## src/rtl/shft_pkg.sv

```systemverilog
// Shared definitions for the shift sequencer and the downstream shifter:
// data-word geometry and the sequencer state encoding.
package shft_pkg;

  localparam int SHFT_N  = 7;
  localparam int SHFT_CW = 4;

  typedef enum logic [1:0] {
    ST_IDLE = 2'd0,
    ST_RUN  = 2'd1,
    ST_DONE = 2'd2
  } state_e;

endpackage

```

## src/rtl/btn_debounce.sv

```systemverilog
// Pushbutton front end: 2-flop synchronizer, level debouncer, and a single-cycle
// pulse on each accepted 0->1 transition of the debounced level.
module btn_debounce #(
  parameter int DEB_CYCLES = 500000
) (
  input  logic clk,
  input  logic rst,
  input  logic btn,
  output logic press
);

  localparam int CNTW = (DEB_CYCLES > 1) ? $clog2(DEB_CYCLES) : 1;
  localparam logic [CNTW-1:0] CNT_LAST = CNTW'(DEB_CYCLES - 1);

  logic [1:0]      sync;
  logic [1:0]      fill;
  logic            level;
  logic            armed;
  logic            eff;
  logic [CNTW-1:0] cnt;

  // Until a stable release has been seen, treat the button as held so that a
  // press held through reset cannot fire; fill masks the reset-flushed sync.
  assign eff = level | ~armed;

  always_ff @(posedge clk) begin
    if (rst) begin
      sync  <= '0;
      fill  <= '0;
      level <= 1'b0;
      armed <= 1'b0;
      cnt   <= '0;
      press <= 1'b0;
    end else begin
      sync  <= {sync[0], btn};
      fill  <= {fill[0], 1'b1};
      press <= 1'b0;
      if (fill[1]) begin
        if (sync[1] == eff) begin
          cnt <= '0;
        end else if (cnt == CNT_LAST) begin
          cnt <= '0;
          if (!armed) begin
            armed <= 1'b1;
          end else begin
            level <= sync[1];
            press <= sync[1];
          end
        end else begin
          cnt <= cnt + CNTW'(1);
        end
      end
    end
  end

endmodule

```

## src/rtl/shft_seq.sv

```systemverilog
// Shift sequencer: on a debounced button press, latches direction and a clamped
// shift count, then steps noofshfts up once every STEP_DIV cycles until done.
module shft_seq
  import shft_pkg::*;
#(
  parameter int N          = SHFT_N,
  parameter int CW         = SHFT_CW,
  parameter int DEB_CYCLES = 500000,
  parameter int STEP_DIV   = 50000000
) (
  input  logic          clk,
  input  logic          rst,
  input  logic          btn,
  input  logic          dir_sw,
  input  logic [CW-1:0] cnt_sw,
  output logic          strt,
  output logic          shftdir,
  output logic [CW-1:0] noofshfts,
  output logic          busy,
  output logic          done
);

  localparam logic [1:0] IDLE = ST_IDLE;
  localparam logic [1:0] RUN  = ST_RUN;
  localparam logic [1:0] DONE = ST_DONE;

  localparam int TW = (STEP_DIV > 1) ? $clog2(STEP_DIV) : 1;
  localparam logic [TW-1:0] TLOAD  = TW'(STEP_DIV - 1);
  localparam logic [CW-1:0] MAXCNT = CW'(N + 1);

  logic [1:0]    state;
  logic [CW-1:0] target;
  logic [CW-1:0] clamped;
  logic [CW-1:0] nxtcnt;
  logic [TW-1:0] timer;
  logic          press;

  btn_debounce #(
    .DEB_CYCLES(DEB_CYCLES)
  ) u_deb (
    .clk  (clk),
    .rst  (rst),
    .btn  (btn),
    .press(press)
  );

  assign clamped = (cnt_sw > MAXCNT) ? MAXCNT : cnt_sw;
  assign nxtcnt  = noofshfts + CW'(1);
  assign strt    = (state == IDLE) && press;
  assign busy    = (state != IDLE);
  assign done    = (state == DONE);

  // A zero target skips RUN entirely so done follows strt by one cycle.
  always_ff @(posedge clk) begin
    if (rst) begin
      state     <= IDLE;
      shftdir   <= 1'b0;
      noofshfts <= '0;
      target    <= '0;
      timer     <= '0;
    end else begin
      case (state)
        IDLE: begin
          if (press) begin
            shftdir   <= dir_sw;
            target    <= clamped;
            noofshfts <= '0;
            timer     <= TLOAD;
            state     <= (clamped == '0) ? DONE : RUN;
          end
        end
        RUN: begin
          if (timer == '0) begin
            timer     <= TLOAD;
            noofshfts <= nxtcnt;
            if (nxtcnt == target) state <= DONE;
          end else begin
            timer <= timer - TW'(1);
          end
        end
        DONE:    state <= IDLE;
        default: state <= IDLE;
      endcase
    end
  end

endmodule
```

## config.mk

```make
export PLATFORM = ihp-sg13g2
export DESIGN_NAME = shft_seq
export DESIGN_NICKNAME = d
export VERILOG_FILES = /design/src/rtl/shft_pkg.sv /design/src/rtl/btn_debounce.sv /design/src/rtl/shft_seq.sv
export SDC_FILE = /design/constraint.sdc
export NUM_CORES = 1
export LEC_CHECK = 0
export BUFFER_PORTS_ARGS = -buffer_cell sg13g2_buf_4
export CAP_MARGIN = 0
export CORE_UTILIZATION = 65
export CTS_CLUSTER_DIAMETER = 60
export CTS_CLUSTER_SIZE = 6
export DETAILED_ROUTE_END_ITERATION = 10
export PLACE_DENSITY = 0.87
export SLEW_MARGIN = 20
export SYNTH_ARGS = -nofsm -noshare
export SYNTH_HDL_FRONTEND = slang
export SYNTH_SLANG_ARGS = --single-unit
export TNS_END_PERCENT = 50
```

## constraint.sdc

```tcl
create_clock -name clk -period 1.9 [get_ports clk]
set_input_delay 0.38 -clock clk [delete_from_list [all_inputs] [get_ports clk]]
set_output_delay 0.38 -clock clk [all_outputs]
set_load 0.01 [all_outputs]
```

==> flow_metrics.env, run 1 <==
export IMPL_p_per_area_nw_per_um2=388
export IMPL_core_area_um2=9250
export IMPL_drt_pre_antenna_iters=4
export IMPL_fp_dieW_um=134
export IMPL_period_needed_ns=1.70
export IMPL_p_leak_nw=160
export IMPL_start_kind="register"
export IMPL_final_setup_skew_ns=0.00257
export IMPL_fin_cells=486
export IMPL_wire_per_inst_um=21.9
export IMPL_syn_area_per_cell_um2=16.2
export IMPL_rr_worst_depth=5
export IMPL_post_cts_resized=0
export IMPL_start_util_pct=68.2
export IMPL_highest_layer="Metal4"
export IMPL_finalCritPeriodShare_pct=89.5
export IMPL_wirelength_um=10600
export IMPL_design_die_area_um2=17800
export IMPL_tightestPinTransition_ns=0.418
export IMPL_dpl_worst_slack_ns=0.242
export IMPL_final_util_pct=79.5
export IMPL_die_y_um=134
export IMPL_arrival_ns=1.89
export IMPL_clk_pin_slew_ns=0.03
export IMPL_cts_setup_buffers=0
export IMPL_synth_cell_types=32
export IMPL_ir_drop_mv=5.97
export IMPL_htree_levels=4
export IMPL_setup_viol=0
export IMPL_tns_ns=0
export IMPL_dr_wl_metal3_um=4050
export IMPL_cts_root_buf="buf_4"
export IMPL_worstPathCellList="nand4_1 -> nor4_1 -> nand4_1 -> or3_1 -> a21oi_1"
export IMPL_hold_path_depth=2
export IMPL_end_kind="register"
export IMPL_rrSetupSlack_ns=0.20
export IMPL_maxCapViolCount=0
export IMPL_cts_tree="done"
export IMPL_required_ns=2.09
export IMPL_drive_above_1_share_pct=8.85
export IMPL_syn_to_final_growth_pct=16.6
export IMPL_place_hpwl_um=7880
export IMPL_crit_fanout=7
export IMPL_io_pins=16
export IMPL_worst_path_most_repeated_cell="nand4_1"
export IMPL_antenna_left=0
export IMPL_viasPerCell=6.23
export IMPL_status="finished with violations"
export IMPL_critical_path_class="reg2reg"
export IMPL_hold_class="in2reg"
export IMPL_min_from="btn"
export IMPL_fmaxAchievable_mhz=588
export IMPL_critPathMaxStageDelay_ns=0.43
export IMPL_fp_row_count=25
export IMPL_cts_sinks=63
export IMPL_synthCells=390
export IMPL_place_congestion=0.502
export IMPL_grt_ovfl_total=0
export IMPL_reg2reg_to="u_deb.cnt[17]$_SDFFE_PP0P_"
export IMPL_cts_hold_buf=0
export IMPL_grt_pass1_wl_um=17500
export IMPL_portBuffers=15
export IMPL_drv_slew=0
export IMPL_cp_slowest_cell="nand4_1"
export IMPL_drtIter0Drc=230
export IMPL_grt_util_all_layers_pct=8.76
export IMPL_p_total_mw=2.85
export IMPL_dp_cells=468
export IMPL_synth_area_um2=6310
export IMPL_dr_wl_metal4_um=425
export IMPL_grt_pass1_vias=2870
export IMPL_worstReg2RegStart="u_deb.cnt[3]$_SDFFE_PP0P_"
export IMPL_numCtsBuffers=17
export IMPL_antenna_found_initial=0
export IMPL_vias=3027
export IMPL_min_to="u_deb.sync[0]$_SDFF_PP0_"
export IMPL_wl_metal2_um=6170
export IMPL_setup_ws_ns=0.199
export IMPL_yosysSeqAreaShare_pct=48.9
export IMPL_cts_buffer_depth=2
export IMPL_hold_viol_final=0
export IMPL_violations="max-fanout violations"
export IMPL_antennaDiodeCount=0
export IMPL_drv_fanout=1
export IMPL_yosysWarnings=1
export IMPL_final_nets=495
export IMPL_synth_seq_cells=63
export IMPL_route_detailed_drc=0
export IMPL_taps=0
export IMPL_rsz0062_at_grt="no"
export IMPL_grt_max_degree=17
export IMPL_slew_limit_headroom_pct=83.3
export IMPL_clock_latency_ns=0.33
[per-stage QoR]
stage	instance area, um2	hold WS, ns
6_report	7350	0.203
5_1_grt	7350	0.177
4_1_cts	7350	0.192
3_5_place_dp	6960	0.254
3_3_place_gp	6960	0.249
2_1_floorplan	6760	0.246
[how the worst max path moves through the flow]
stage                                 end  depth (start not counted)                      start
5_1_grt        u_deb.cnt[17]$_SDFFE_PP0P_                          5  u_deb.cnt[3]$_SDFFE_PP0P_
2_1_floorplan      timer[21]$_SDFFE_PP0P_                          7      timer[0]$_SDFFE_PP0P_
4_1_cts        u_deb.cnt[17]$_SDFFE_PP0P_                          5  u_deb.cnt[3]$_SDFFE_PP0P_
3_5_place_dp   u_deb.cnt[17]$_SDFFE_PP0P_                          5  u_deb.cnt[3]$_SDFFE_PP0P_
3_3_place_gp   u_deb.cnt[17]$_SDFFE_PP0P_                          5  u_deb.cnt[3]$_SDFFE_PP0P_
6_report       u_deb.cnt[17]$_SDFFE_PP0P_                          5  u_deb.cnt[3]$_SDFFE_PP0P_
[state kept, by name, summed over array words and instances, names as in the netlist]
signal       count
target           4
u_deb.armed      1
u_deb.level      1
u_deb.press      1
u_deb.fill       2
timer           26
shftdir          1
noofshfts        4
u_deb.cnt       19
u_deb.sync       2
state            2
[cell usage after synthesis]
master	n	share of area, %
nand4_1	11	1.9
tiehi	1	0.12
o21ai_1	24	3.5
nand3_1	17	2.4
buf_4	3	0.69
nand3b_1	11	2.2
or2_2	2	0.35
xor2_1	13	3.0
or2_1	5	0.72
nor2_1	38	4.4
or3_2	1	0.23
a21oi_1	34	4.9
buf_2	2	0.29
nor2b_1	15	2.2
dfrbpq_1	63	49
mux2_1	3	0.86
or3_1	7	1.4
and3_1	4	0.81
a221oi_1	7	1.6
a22oi_1	2	0.34
xnor2_1	12	2.8
nor4_1	16	2.8
inv_1	17	1.5
nand2_1	26	3.0
and2_1	8	1.2
a21o_1	3	0.60
nor3_2	5	1.3
buf_1	12	1.4
nor3_1	14	2.0
or4_1	2	0.46
nand2b_1	9	1.3
nor4_2	3	1.0
[cell usage in the layout (no fill, tap or decap), types with 3 or more instances in the layout]
cell,n
a21o_1,3
a21oi_1,34
a221oi_1,7
and2_1,8
and3_1,4
buf_1,18
buf_4,16
buf_8,16
dfrbpq_1,63
inv_1,18
mux2_1,3
nand2_1,26
nand2b_1,9
nand3_1,17
nand3b_1,11
nand4_1,11
nor2_1,38
nor2b_1,15
nor3_1,14
nor3_2,5
nor4_1,16
nor4_2,3
o21ai_1,24
or2_1,5
or3_1,7
tiehi,63
xnor2_1,12
xor2_1,13
[power breakdown]
part	internal (mW)	switching, mW	total (mW)
sequential	1.80	0.00300	1.80
combinational	0.0173	0.0396	0.0570
clock	0.634	0.356	0.990
[routing by layer]
layer / track usage, % / up-vias
Metal1: - / 1555
Metal2: 24.8 / 1384
Metal3: 11.7 / 88
Metal4: 0.185 / 0
Metal5: 0 / -
[cells by family (layout without fill, tap and decap cells)]
group	Yosys count	count (layout)	share of synthesized area, %
AO/OA/AOI/OAI	70	70	10.9
XOR/XNOR	25	25	5.75
buffers and inverters	34	68	3.83
flip-flops	63	63	48.9
multiplexers	3	3	0.863
other	1	63	0.115
AND/OR/NAND/NOR	194	194	29.6
[critical path: cells and delay by family (launching register included)]
family | cells | cell delay (ns)
simple gates | 4 | 1.25
flops | 1 | 0.22
compound gates | 1 | 0.09
[cell type report]
type	count	area, um2
clock buffer	17	392
clock inverter	1	5.44
fill	375	1900
inverter	17	92.5
multi-input combinational	292	2970
sequential	63	3090
tie	63	457
timing repair buffer	33	348
Power figures use the tool's default switching activity.
==> inputs of run 2 (changes only) <==
--- a/config.mk
+++ b/config.mk
@@ -8,10 +8,11 @@
 export BUFFER_PORTS_ARGS = -buffer_cell sg13g2_buf_4
 export CAP_MARGIN = 0
 export CORE_UTILIZATION = 65
-export CTS_CLUSTER_DIAMETER = 60
+export CTS_CLUSTER_DIAMETER = 30
 export CTS_CLUSTER_SIZE = 6
 export DETAILED_ROUTE_END_ITERATION = 10
 export PLACE_DENSITY = 0.87
+export RECOVER_POWER = 50
 export SLEW_MARGIN = 20
 export SYNTH_ARGS = -nofsm -noshare
 export SYNTH_HDL_FRONTEND = slang
==> flow_metrics.env, run 2 (synthesis gave the netlist of run 1 again) <==
export IMPL_worst_path_most_repeated_cell="nand4_1"
export IMPL_fmaxAchievable_mhz=602
export IMPL_rr_worst_depth=5
export IMPL_multi_input_area_um2=2950
export IMPL_cts_tree="done"
export IMPL_clock_power_share_pct=34.8
export IMPL_p_seq_share_pct=63.2
export IMPL_place_congestion=0.502
export IMPL_worst_path_stages=5
export IMPL_required_ns=2.09
export IMPL_grt_ovfl_total=0
export IMPL_cts_buffer_depth=2
export IMPL_p_per_area_nw_per_um2=390
export IMPL_io_pins=16
export IMPL_end_kind="register"
export IMPL_pwr_share_comb_pct=2.0
export IMPL_wire_per_inst_um=21.8
export IMPL_violations="max-fanout violations"
export IMPL_cts_hold_buf=0
export IMPL_swShare_pct=14.0
export IMPL_cts_sinks=63
export IMPL_post_cts_resized=0
export IMPL_p_leak_nw=160
export IMPL_place_hpwl_um=7880
export IMPL_route_detailed_drc=0
export IMPL_cts_setup_buffers=0
export IMPL_drv_slew=0
export IMPL_cp_slowest_cell="nand4_1"
export IMPL_n_fill_cell=380
export IMPL_critical_path_class="reg2reg"
export IMPL_status="finished with violations"
export IMPL_grt_util_all_layers_pct=8.76
export IMPL_finalCritPeriodShare_pct=87.4
export IMPL_final_nets=495
export IMPL_critPathBufInv=0
export IMPL_crit_fanout=7
export IMPL_min_from="btn"
export IMPL_start_kind="register"
export IMPL_taps=0
export IMPL_intPower_mw=2.45
export IMPL_tns_ns=0
export IMPL_cpLargestDelayFamily="simple AND/OR/NAND/NOR gates"
export IMPL_antenna_found_initial=0
export IMPL_fp_row_count=25
export IMPL_final_cell_mix="dfrbpq_1, tiehi, nor2_1"
export IMPL_min_to="u_deb.sync[0]$_SDFF_PP0_"
export IMPL_drv_fanout=1
export IMPL_hold_path_depth=2
export IMPL_rrSetupSlack_ns=0.24
export IMPL_start_util_pct=68.2
export IMPL_viasPerCell=6.26
export IMPL_ir_drop_mv=5.96
export IMPL_fp_dieW_um=134
export IMPL_reg2reg_to="u_deb.cnt[17]$_SDFFE_PP0P_"
export IMPL_period_needed_ns=1.66
export IMPL_clock_latency_ns=0.33
export IMPL_regArea_um2=3090
export IMPL_grt_pass1_vias=2870
export IMPL_core_area_um2=9250
export IMPL_design_die_area_um2=17800
export IMPL_drt_pre_antenna_iters=4
export IMPL_switchingPower_uw=399
export IMPL_die_y_um=134
export IMPL_setup_viol=0
export IMPL_worstReg2RegStart="u_deb.cnt[3]$_SDFFE_PP0P_"
export IMPL_vias=3042
export IMPL_final_setup_skew_ns=0.00220
export IMPL_drive_above_1_share_pct=6.79
export IMPL_worstPathCellList="nand4_1 -> nor4_1 -> nand4_1 -> or3_1 -> a21oi_1"
export IMPL_slew_limit_headroom_pct=83.1
export IMPL_numCtsBuffers=17
export IMPL_largest_register_ffs=26
export IMPL_wirelength_um=10600
export IMPL_maxCapViolCount=0
export IMPL_portBuffers=15
export IMPL_tightestPinTransition_ns=0.423
export IMPL_drtIter0Drc=251
export IMPL_reg_top3="timer x26, u_deb.cnt x19"
export IMPL_final_util_pct=79.0
export IMPL_clk_pin_slew_ns=0.03
export IMPL_htree_levels=4
export IMPL_antennaDiodeCount=0
export IMPL_hold_class="in2reg"
export IMPL_critPathMaxStageDelay_ns=0.43
export IMPL_grt_pass1_wl_um=17500
export IMPL_rsz0062_at_grt="no"
export IMPL_hold_viol_final=0
export IMPL_cts_root_buf="buf_4"
export IMPL_grt_max_degree=17
export IMPL_syn_to_final_growth_pct=16.0
export IMPL_arrival_ns=1.86
export IMPL_antenna_left=0
export IMPL_regMostFlops="timer"
## run 2: per-layer routing
layer | wire length (um) | GRT usage (%)
Metal5 | 0 | 0
Metal4 | 574 | 0.185
Metal3 | 4090 | 11.7
Metal2 | 5950 | 24.8
## run 2: worst max-delay path by stage
stage | start | end | slack [ns]
after floorplan | timer[0]$_SDFFE_PP0P_ | timer[21]$_SDFFE_PP0P_ | 0.69
after global placement | u_deb.cnt[3]$_SDFFE_PP0P_ | u_deb.cnt[17]$_SDFFE_PP0P_ | 0.38
after detailed placement | u_deb.cnt[3]$_SDFFE_PP0P_ | u_deb.cnt[17]$_SDFFE_PP0P_ | 0.24
after CTS | u_deb.cnt[3]$_SDFFE_PP0P_ | u_deb.cnt[17]$_SDFFE_PP0P_ | 0.23
after global routing | u_deb.cnt[3]$_SDFFE_PP0P_ | u_deb.cnt[17]$_SDFFE_PP0P_ | 0.1
final | u_deb.cnt[3]$_SDFFE_PP0P_ | u_deb.cnt[17]$_SDFFE_PP0P_ | 0.24
## run 2: per-stage QoR
stage / instance area [um2] / cells / hold slack, ns / worst slack, ns / total power [mW]
floorplan: 6760 / 452 / 0.246 / 0.694 / 1.86
global placement: 6960 / 468 / 0.249 / 0.381 / 1.87
CTS: 7350 / 486 / 0.192 / 0.229 / 2.86
detailed placement: 6960 / 468 / 0.254 / 0.242 / 1.87
global route: 7310 / 486 / 0.177 / 0.0963 / 2.93
finish: 7310 / 486 / 0.201 / 0.238 / 2.85
## run 2: cell type report
cell class	instances	area share, %
Inverter	17	1.27
Clock buffer	17	5.36
Tie cell	63	6.25
Sequential cell	63	42.2
Clock inverter	1	0.0744
Multi-Input combinational cell	292	40.4
Timing Repair Buffer	33	4.47
## run 2: power groups by stage
stage | logic [mW] | registers (mW) | clock network, mW
final | 0.0558 | 1.80 | 0.992
after global routing | 0.0630 | 1.80 | 1.07
after CTS | 0.0542 | 1.80 | 1.00
after detailed placement | 0.0537 | 1.82 | 0
after global placement | 0.0537 | 1.82 | 0
after floorplan | 0.0377 | 1.82 | 0
==> inputs of run 3 (changes only) <==
--- a/config.mk
+++ b/config.mk
@@ -5,6 +5,7 @@
 export SDC_FILE = /design/constraint.sdc
 export NUM_CORES = 1
 export LEC_CHECK = 0
+export ABC_AREA = 1
 export BUFFER_PORTS_ARGS = -buffer_cell sg13g2_buf_4
 export CAP_MARGIN = 0
 export CORE_UTILIZATION = 65
==> flow_metrics.env, run 3 <==
export IMPL_status="finished with violations"
export IMPL_violations="max-fanout violations"
export IMPL_finalCritPeriodShare_pct=98.6
export IMPL_numCtsBuffers=17
export IMPL_final_setup_skew_ns=0.00495
export IMPL_setup_viol=0
export IMPL_synth_cell_types=25
export IMPL_final_common_cell="tiehi"
export IMPL_cts_root_buf="buf_4"
export IMPL_drive_above_1_share_pct=7.50
export IMPL_swShare_pct=13.8
export IMPL_p_per_area_nw_per_um2=402
export IMPL_wire_per_inst_um=20.4
export IMPL_required_ns=2.10
export IMPL_end_kind="register"
export IMPL_switchingPower_uw=391
export IMPL_hold_class="in2reg"
export IMPL_place_area_um2=6570
export IMPL_grt_util_all_layers_pct=8.76
export IMPL_final_nets=516
export IMPL_yosysWarnings=1
export IMPL_synthCells=390
export IMPL_regMostFlops="timer"
export IMPL_design_die_area_um2=16900
export IMPL_hold_viol_final=0
export IMPL_synth_main_ff_cell="dfrbpq_1"
export IMPL_portBuffers=15
export IMPL_grt_pass1_vias=2783
export IMPL_crit_fanout=5
export IMPL_antennaDiodeCount=0
export IMPL_place_hpwl_um=7640
export IMPL_final_cell_mix="tiehi, dfrbpq_1, nand2_1"
export IMPL_vias=2884
export IMPL_whs_ns=0.206
export IMPL_cts_hold_buf=0
export IMPL_rsz0062_at_grt="yes"
export IMPL_grt_max_degree=17
export IMPL_htree_levels=4
export IMPL_synth_common_cells="dfrbpq_1, nand2_1, inv_1"
export IMPL_io_pins=16
export IMPL_grt_pass1_wl_um=16800
export IMPL_synth_seq_cells=63
export IMPL_fmaxAchievable_mhz=534
export IMPL_final_area_um2=7070
export IMPL_grt_ovfl_total=0
export IMPL_tightestPinTransition_ns=0.316
export IMPL_fp_dieW_um=130
export IMPL_clock_latency_ns=0.33
export IMPL_die_y_um=130
export IMPL_dp_cells=474
export IMPL_cts_buffer_depth=2
export IMPL_intPower_mw=2.45
export IMPL_place_congestion=0.487
export IMPL_synth_area_um2=5850
export IMPL_ir_drop_mv=4.37
export IMPL_synth_top_cell_area_share_pct=52.7
export IMPL_cts_sinks=63
export IMPL_antenna_found_initial=0
export IMPL_drv_fanout=1
export IMPL_syn_area_per_cell_um2=15.0
export IMPL_viasPerCell=5.69
export IMPL_pwr_share_comb_pct=1.9
export IMPL_drtIter0Drc=231
export IMPL_wirelength_um=10300
export IMPL_yosys_area_top_type="dfrbpq_1"
export IMPL_dr_wl_metal4_um=570
export IMPL_core_area_um2=8580
export IMPL_antenna_left=0
export IMPL_final_util_pct=82.4
export IMPL_clock_power_share_pct=34.6
export IMPL_fp_row_count=24
export IMPL_slew_limit_headroom_pct=87.4
export IMPL_taps=0
export IMPL_p_leak_nw=138
export IMPL_drt_pre_antenna_iters=4
export IMPL_start_util_pct=68.2
export IMPL_wl_metal2_um=5500
export IMPL_synthTopCellsByArea="dfrbpq_1, nand2_1, a21oi_1, nor2_1, inv_1"
export IMPL_yosysSeqAreaShare_pct=52.7
export IMPL_cts_tree="done"
export IMPL_p_seq_share_pct=63.5
export IMPL_syn_to_final_growth_pct=20.9
export IMPL_start_kind="register"
export IMPL_fin_cells=507
export IMPL_drv_slew=0
export IMPL_clk_pin_slew_ns=0.03
export IMPL_period_needed_ns=1.87
export IMPL_reg_top3="timer x26, u_deb.cnt x19"
export IMPL_maxCapViolCount=0
export IMPL_critical_path_class="reg2reg"
export IMPL_yosysMostFrequentCell="dfrbpq_1"
export IMPL_arrival_ns=2.08
export IMPL_dr_wl_metal3_um=4260
export IMPL_largest_register_ffs=26
export IMPL_route_detailed_drc=0
[run 3: path summary, 6_finish.rpt]
check	startpoint	to	slack (ns)	cells past startpoint
worst max-delay path	timer[1]$_SDFFE_PP0P_	noofshfts[1]$_SDFFE_PP0P_	0.03	12
worst min-delay path	btn	u_deb.sync[0]$_SDFF_PP0_	0.21	2
worst max register to register	timer[1]$_SDFFE_PP0P_	noofshfts[1]$_SDFFE_PP0P_	0.03	12
worst min register to register	u_deb.fill[0]$_DFF_P_	u_deb.fill[1]$_SDFF_PP0_	0.26	1
[run 3: critical path: stages (launching register included)]
cell,delay [ns]
dfrbpq_2,0.19
nor2_2,0.07
nand4_1,0.09
buf_2,0.11
nor3_2,0.11
nand3_1,0.14
nor3_2,0.16
nand3_1,0.20
nor3_2,0.23
nand3_1,0.22
inv_2,0.10
nand2_1,0.07
a21oi_1,0.07
[run 3: cell families after synthesis]
family                    after synthesis  synth area share (%)
and+or+nand+nor                       173                  24.9
DFF                                    63                  52.7
other                                   1                 0.124
xor gates and xnor gates               13                  3.22
buffers and inverters                  61                  6.02
AOI/OAI and AO/OA                      79                  13.0
[run 3: cell type report]
cell class                      count  area, um2
Fill cell                         321       1510
Timing Repair Buffer               46        423
Clock inverter                      1       5.44
Tie cell                           63        457
Multi-Input combinational cell    265       2410
Sequential cell                    63       3090
Inverter                           52        292
Clock buffer                       17        392
[run 3: metal layers]
metal / share of wire [%] / GRT usage (%) / vias to the layer above
Metal5: 0 / 0 / -
Metal4: 5.5 / 0.330 / 0
Metal3: 41 / 12.8 / 122
Metal2: 53 / 23.3 / 1253
Metal1: - / - / 1509
[run 3: power by group through the flow]
stage / Combinational [mW] / Clock [mW] / Sequential, mW
global placement: 0.0517 / 0 / 1.82
finish: 0.0553 / 0.983 / 1.80
detailed placement: 0.0532 / 0 / 1.82
CTS: 0.0533 / 1.00 / 1.80
floorplan: 0.0331 / 0 / 1.82
global route: 0.0636 / 1.06 / 1.80
[run 3: timing repair]
| action | 4_1_cts | 5_1_grt |
|---|---|---|
| resized for setup | 0 | 6 |
| setup buffers | 0 | 15 |
| setup endpoints to repair | 0 | 20 |
[run 3: stage by stage]
step	setup slack, ns	total power, mW	setup TNS (ns)
6_report	0.0271	2.84	0
5_1_grt	-0.112	2.92	-1.07
4_1_cts	0.0381	2.85	0
3_5_place_dp	0.0569	1.87	0
3_3_place_gp	0.183	1.87	0
2_1_floorplan	0.262	1.85	0
